$ cat src/rtl/phy_write_sequencer.sv
// Per-channel WRITE sequencer: pulls one burst from the Write Buffer into the PHY
// write FIFO, waits out tCWL from command accept, then grants DQ drive until ACK.
module phy_write_sequencer #(
    parameter int MEM_DATAWIDTH = 64,
    parameter int BURST_LENGTH  = 8,
    parameter int T_CWL         = 12,
    parameter int TAG_WIDTH     = 4,
    parameter int ACK_TIMEOUT   = 16
) (
    input  logic                                  clk,
    input  logic                                  rst,
    input  logic                                  cmd_valid,
    input  logic [TAG_WIDTH-1:0]                  cmd_tag,
    output logic                                  cmd_ready,
    input  logic                                  wb_valid,
    input  logic [MEM_DATAWIDTH-1:0]              wb_data,
    input  logic [MEM_DATAWIDTH/BURST_LENGTH-1:0] wb_strb,
    output logic                                  wb_ready,
    output logic                                  phy_inflag,
    output logic [MEM_DATAWIDTH-1:0]              phy_indata,
    output logic [MEM_DATAWIDTH/BURST_LENGTH-1:0] phy_instrb,
    output logic                                  phy_outflag,
    input  logic                                  phy_ack,
    output logic                                  wr_done,
    output logic [TAG_WIDTH-1:0]                  wr_done_tag,
    output logic [1:0]                            wr_err
);

    localparam int STRB_W = MEM_DATAWIDTH / BURST_LENGTH;
    localparam int BEAT_W = $clog2(BURST_LENGTH) + 1;
    localparam int ACK_W  = $clog2(ACK_TIMEOUT);
    localparam int CWL_W  = 8;

    typedef enum logic [2:0] {IDLE, FETCH, WAIT_CWL, DRIVE, DONE} state_t;
    typedef enum logic [1:0] {ERR_OK, ERR_UNDERRUN, ERR_LATE, ERR_TIMEOUT} err_t;

    typedef struct packed {
        logic [MEM_DATAWIDTH-1:0] data;
        logic [STRB_W-1:0]        strb;
    } beat_t;

    state_t               state, state_nxt;
    err_t                 err_q, err_nxt;
    logic [CWL_W-1:0]     cwl_cnt;
    logic [BEAT_W-1:0]    beat_cnt;
    logic [ACK_W-1:0]     ack_cnt;
    logic [TAG_WIDTH-1:0] tag_q;
    beat_t                beat_q;
    logic                 inflag_q, outflag_q;
    logic                 accept, take, cwl_zero, last_beat;

    assign cwl_zero  = (cwl_cnt == '0);
    assign cmd_ready = (state == IDLE);
    assign accept    = cmd_ready && cmd_valid;
    // Stop pulling beats on the cycle the burst is declared late so none is lost.
    assign wb_ready  = (state == FETCH) && !cwl_zero;
    assign take      = wb_ready && wb_valid;
    assign last_beat = take && (beat_cnt == BEAT_W'(BURST_LENGTH - 1));

    always_ff @(posedge clk) begin
        if (rst) begin
            state <= IDLE;
            err_q <= ERR_OK;
        end else begin
            state <= state_nxt;
            err_q <= err_nxt;
        end
    end

    always_comb begin
        state_nxt = state;
        err_nxt   = err_q;
        case (state)
            IDLE: begin
                if (cmd_valid) begin
                    state_nxt = FETCH;
                    err_nxt   = ERR_OK;
                end
            end
            FETCH: begin
                if (cwl_zero) begin
                    state_nxt = DONE;
                    err_nxt   = ERR_LATE;
                end else if (last_beat) begin
                    state_nxt = WAIT_CWL;
                end else if (!wb_valid && beat_cnt != '0) begin
                    state_nxt = DONE;
                    err_nxt   = ERR_UNDERRUN;
                end
            end
            WAIT_CWL: begin
                if (cwl_zero) state_nxt = DRIVE;
            end
            DRIVE: begin
                if (phy_ack) begin
                    state_nxt = DONE;
                    err_nxt   = ERR_OK;
                end else if (ack_cnt == ACK_W'(ACK_TIMEOUT - 1)) begin
                    state_nxt = DONE;
                    err_nxt   = ERR_TIMEOUT;
                end
            end
            DONE:    state_nxt = IDLE;
            default: state_nxt = IDLE;
        endcase
    end

    always_ff @(posedge clk) begin
        if (rst) begin
            cwl_cnt   <= '0;
            beat_cnt  <= '0;
            ack_cnt   <= '0;
            tag_q     <= '0;
            beat_q    <= '0;
            inflag_q  <= 1'b0;
            outflag_q <= 1'b0;
        end else begin
            if (accept) begin
                tag_q   <= cmd_tag;
                cwl_cnt <= CWL_W'(T_CWL - 1);
            end else if ((state == FETCH || state == WAIT_CWL) && !cwl_zero) begin
                cwl_cnt <= cwl_cnt - CWL_W'(1);
            end
            if (accept)    beat_cnt <= '0;
            else if (take) beat_cnt <= beat_cnt + BEAT_W'(1);
            ack_cnt   <= (state == DRIVE) ? ack_cnt + ACK_W'(1) : '0;
            if (take) beat_q <= '{data: wb_data, strb: wb_strb};
            inflag_q  <= take;
            outflag_q <= (state_nxt == DRIVE);
        end
    end

    assign phy_inflag  = inflag_q;
    assign phy_indata  = beat_q.data;
    assign phy_instrb  = beat_q.strb;
    assign phy_outflag = outflag_q;
    assign wr_done     = (state == DONE);
    assign wr_done_tag = wr_done ? tag_q : '0;
    assign wr_err      = wr_done ? err_q : ERR_OK;

endmodule

$ cat config.mk
export PLATFORM = ihp-sg13g2
export DESIGN_NAME = phy_write_sequencer
export DESIGN_NICKNAME = d
export VERILOG_FILES = /design/src/rtl/phy_write_sequencer.sv
export SDC_FILE = /design/constraint.sdc
export NUM_CORES = 1
export LEC_CHECK = 0
export BUFFER_PORTS_ARGS = -buffer_cell sg13g2_buf_2
export CAP_MARGIN = 20
export CORE_MARGIN = 35
export CORE_UTILIZATION = 57
export CTS_CLUSTER_SIZE = 4
export DETAILED_ROUTE_END_ITERATION = 6
export PLACE_DENSITY_LB_ADDON = 0.3
export RECOVER_POWER = 50
export SETUP_SLACK_MARGIN = 0.5
export SYNTH_ARGS = -nofsm -noshare
export SYNTH_HDL_FRONTEND = slang
export SYNTH_SLANG_ARGS = --single-unit
$ cat constraint.sdc
create_clock -name clk -period 2.65 [get_ports clk]
set_clock_uncertainty 0.2 [all_clocks]
set_input_delay 0.53 -clock clk [delete_from_list [all_inputs] [get_ports clk]]
set_output_delay 0.53 -clock clk [all_outputs]
set_load 0.01 [all_outputs]
Word level (Yosys, flattened, before mapping)
Cells that the tools add are included.
{"block": "classes", "mux": 19, "reduce_logical": 17, "bitwise": 1, "add_sub_neg": 3, "eq_ne": 11}
{"operator": "$mux 3", "n": 7}
{"operator": "$mux 2", "n": 7}
{"operator": "$mux 4", "n": 3}
{"operator": "$pmux 3 s4", "n": 1}
{"operator": "$eq 3x2->1 const B", "n": 3}
{"operator": "$ne 3x3->1 const B", "n": 3}
{"operator": "$add 4x1->4 const B", "n": 2}
{"operator": "$logic_not 8->1", "n": 1}
{"operator": "$sub 8x1->8 const B", "n": 1}
{"operator": "$logic_and 1x1->1", "n": 6}
{"operator": "$pmux 2 s3", "n": 1}
{"operator": "$reduce_and 5->1", "n": 1}
{"operator": "$eq 4x3->1 const B", "n": 1}
{"operator": "$eq 4x4->1 const B", "n": 1}
{"operator": "$reduce_bool 4->1", "n": 1}
{"operator": "$reduce_or 2->1", "n": 2}
{"operator": "$eq 3x1->1 const B", "n": 1}
{"operator": "$eq 3x3->1 const B", "n": 1}
{"operator": "$logic_not 3->1", "n": 1}
{"operator": "$reduce_bool 3->1", "n": 1}
{"operator": "$logic_not 1->1", "n": 2}
{"operator": "$ne 2x2->1 const B", "n": 1}
{"operator": "$reduce_bool 2->1", "n": 1}
{"operator": "$logic_or 1x1->1", "n": 1}
{"operator": "$not 1->1", "n": 1}
{"block": "word_totals", "register_bits": 99, "elab_cells": 62, "output_inout_bits": 83, "inputBits": 81}

Longest topological paths before layout
{"block": "logic_depth", "depth_word": 9, "depth_mapped": 9, "depth_no_buf": 4}

Worst setup path after synthesis
No wires, ideal clock.
{"block": "synth_timing", "path_kind": "register to output", "startpoint": "register state[0]", "endpoint": "output port wr_done_tag[0]", "setup_slack_ns": 1.043, "required_time_ns": 1.920, "stages_incl_launch_ff": 5, "n_path_buf": 2, "arrival_time_ns": 0.877, "cell_sequence": "dfrbpq_1 -> buf_1 -> buf_1 -> nor3_1 -> and2_1"}
{"block": "synth_via", "elab_chain_len": 2}
{"element": "start: declaration", "line": "42", "text": "state_t state, state_nxt;"}
{"element": "start signal: assignment", "line": "65", "text": "state <= state_nxt;"}
{"element": "$eq 3x3->1", "line": "137", "text": "assign wr_done = (state == DONE);"}
{"element": "via wr_done", "line": "24", "text": "output logic wr_done,"}
{"element": "$mux 4", "line": "138", "text": "assign wr_done_tag = wr_done ? tag_q : '0;"}
{"element": "end: declaration", "line": "25", "text": "output logic [TAG_WIDTH-1:0] wr_done_tag,"}
The timed path passes the listed nets, and every way through them passes these cells.

Worst setup path after layout
{"block": "layout_timing", "startpoint": "register cwl_cnt[0]", "endpoint": "output port wb_ready"}
{"block": "layout_via", "elab_chain_len": 3}
{"element": "start: declaration", "line": "44", "text": "logic [CWL_W-1:0] cwl_cnt;"}
{"element": "start signal: assignment", "line": "120", "text": "cwl_cnt <= CWL_W'(T_CWL - 1);"}
{"element": "start signal: assignment", "line": "122", "text": "cwl_cnt <= cwl_cnt - CWL_W'(1);"}
{"element": "$logic_not 8->1", "line": "52", "text": "assign cwl_zero = (cwl_cnt == '0);"}
{"element": "$logic_not 1->1", "line": "56", "text": "assign wb_ready = (state == FETCH) && !cwl_zero;"}
{"element": "$logic_and 1x1->1", "line": "56"}
{"element": "end: declaration", "line": "18", "text": "output logic wb_ready,"}
No other way between the ends.

==> metrics <==
outcome=finished with violations; failing checks=fanout limit; Antenna diodes=0; hpwl dp=17.66 mm; Setup TNS=0 ns; crit path launch type=register; worst setup margin=0.4725 ns; MaxCap Viol Count=0; R2R Setup Slk=0.50 ns; ANT nets after route=0; Core Region=0.01593 mm^2; Top FF cell, synth=dfrbpq_1; switching share of power=21.49%; min-delay src=tag_q[2]$_SDFFE_PP0P_; area fraction of the dominant cell type after synthesis=51.83%; syn avg cell area=between 15 and 20 um^2; root buf cell=buf_4; Die ar.=0.03925 mm^2; Crit Path Category=reg2out; total wire length=~21 mm; Worst-Skew Late Latency=0.34 ns; Initial Util=58.75%; Slew headroom=79.97%; R2R depth=6; Syn. warnings=1; # clock sinks=99; fin area=0.01160 mm^2; Fmax=0.4593 GHz; Fin. Hold Viols=0; hold_buf cts=0; post-synth cell types=31; RR Endpoint=phy_indata[38]$_SDFFE_PP0P_; Hold Path End=tag_q[2]$_SDFFE_PP0P_; vias in the first global route=4233; Placement Setup Slack=0.7443 ns; leakage power=329.4 nW; First DRT Iteration DRCs=204; clock slew at reported path FFs=roughly 0.04 ns; Worst EP arrival=1.45 ns; first-pass iteration count of the detailed router=5; most common cell after layout, fill and taps aside=nor2b_1; worst slew pin tran=0.5021 ns; final setup fails=0; input/output buffers=163; initial antenna violation count=0; dominant cells by area after synthesis=dfrbpq_1, mux2_1, nor2b_1; Synth area leader=dfrbpq_1; max-fanout violation count=1; wire length per cell=26.51 um; GPL Wtd Cong=roughly 0.59; Tot GR Track Use=just over 7%; Slew Limit Fails=0; # Taps=0; clk buf depth=2; most frequent cells in the layout=nor2b_1, buf_1, dfrbpq_1, tiehi, buf_2; Die Y=198.1 um; Tmin final=about 2.2 ns; # H-tree levels=4; pwr dens=approximately 360 mW/mm^2; Psw=around 0.89 mW; CP Data Required Time=1.92 ns; Synth Register Bits=99; crit-path max FO=8; Vias=4007; RSZ-0062 raised after global routing=no; reg-to-reg startpoint=cwl_cnt[0]$_SDFFE_PP0P_; Synth Cell Area=0.009357 mm^2; cts bufs inserted=17; CTS tree=done; Worst VDD drop=between 0.006 and 0.007 V; fin nets=854; first-pass GRT wire length=30.77 mm; final hold slack=0.09920 ns; Mapped Cells=489; Worst Hold Depth=2; Post-DP Area=0.01129 mm^2; CP Capture Type=primary output; largest net degree at the start of global routing=17; # DRC=0; Rows=33; clock power share=about a fifth; Seq/Total Area, Yosys=51.83%; fraction of layout cells with a size suffix above 1=13.78%; total gr overflow=0; total design power=4.118 mW; Layout area overhead=23.95%; vias per cell=~5.1; internal power=3.233 mW; Hold Path Class=reg2reg; Ports=~160; crit share post-route=~82%; Logic pwr share=21.6%; sequential share of power=between 50% and 60%; die span in x=around 200 um
per-layer routing:
metal / wire length [um] / GRT usage (%) / vias up
Metal5: 0 / 0 / -
Metal4: 518 / 0.1111 / 0
Metal3: 8144 / 10.41 / 80
Metal2: 12120 / 18.59 / 1745
Metal1: - / - / 2182
state kept, by name, summed over array words and instances, names as in the netlist:
register	flops
tag_q	4
beat_cnt	4
err_q	2
phy_outflag	1
cwl_cnt	8
phy_indata	64
phy_instrb	8
state	3
phy_inflag	1
ack_cnt	4
power by group through the flow:
stage / sequential [mW] / combinational [mW] / clock (mW)
4_1_cts: 2.40 / 0.931 / 0.854
5_1_grt: 2.41 / 0.974 / 0.907
6_report: 2.39 / 0.888 / 0.837
3_3_place_gp: 2.41 / 0.897 / 0
2_1_floorplan: 2.42 / 0.729 / 0
3_5_place_dp: 2.42 / 0.924 / 0
cell usage after synthesis (2+ instances only):
| master | instances |
|---|---|
| inv_1 | 7 |
| xnor2_1 | 3 |
| buf_2 | 2 |
| nand2_1 | 13 |
| xor2_1 | 3 |
| nand4_1 | 5 |
| mux2_1 | 76 |
| nor3_1 | 11 |
| or2_1 | 2 |
| and2_1 | 15 |
| nor4_2 | 2 |
| nand2b_1 | 4 |
| dfrbpq_1 | 99 |
| and3_1 | 3 |
| nor2_1 | 15 |
| buf_4 | 3 |
| a21oi_1 | 14 |
| nor4_1 | 6 |
| buf_16 | 7 |
| o21ai_1 | 5 |
| nand3_1 | 8 |
| buf_1 | 26 |
| a221oi_1 | 4 |
| nor2b_1 | 149 |
critical path, stage by stage, from the launching register on:
cell,delay (ns)
dfrbpq_1,0.22
nor4_1,0.45
and2_1,0.28
nor2_1,0.07
buf_2,0.10
metrics by stage:
step / std cells / utilization, %
5_1_grt: 784 / 72.82
4_1_cts: 784 / 73.76
3_5_place_dp: 754 / 70.86
6_report: 784 / 72.82
3_3_place_gp: 754 / 70.86
2_1_floorplan: 587 / -
cells by family (layout without fill, tap and decap cells):
logic type | Yosys count | in the layout | synth area share [%]
flip-flops | 99 | 99 | 51.83
other | 1 | 99 | 0.07756
buffers and inverters | 45 | 242 | 6.477
AO/OA/AOI/OAI | 25 | 25 | 2.714
AND/OR/NAND/NOR | 237 | 237 | 23.23
multiplexers | 76 | 76 | 14.74
XOR/XNOR | 6 | 6 | 0.9308
cell type report:
class | instances | area (um^2)
multi-input cells | 344 | 3879
fillers | 758 | 4329
repair buffers | 205 | 1649
inverters | 7 | 38.10
clock inverters | 13 | 70.76
clock buffers | 17 | 391.9
flip-flops and latches | 99 | 4850
tie cells | 99 | 718.5
repair_timing:
item	4_1_cts	5_1_grt
resized for setup	0	1
endpoints found under the setup margin	0	6
setup buffers	0	0
endpoints found under the hold margin	0	0
worst max-delay path by stage:
stage                                  startpoint                     endpoint  slack, ns  cells past startpoint
final                     cwl_cnt[0]$_SDFFE_PP0P_                     wb_ready       0.47                      4
after global routing      cwl_cnt[0]$_SDFFE_PP0P_                     wb_ready       0.34                      4
after CTS                     state[2]$_SDFF_PP0_               wr_done_tag[3]       0.57                      4
after detailed placement                 wb_valid  phy_indata[38]$_SDFFE_PP0P_       0.74                      5
after global placement                   wb_valid  phy_indata[40]$_SDFFE_PP0P_       0.79                      5
after floorplan               state[0]$_SDFF_PP0_               wr_done_tag[0]       1.04                      4
Note: power is estimated with default switching activity, not from simulation.
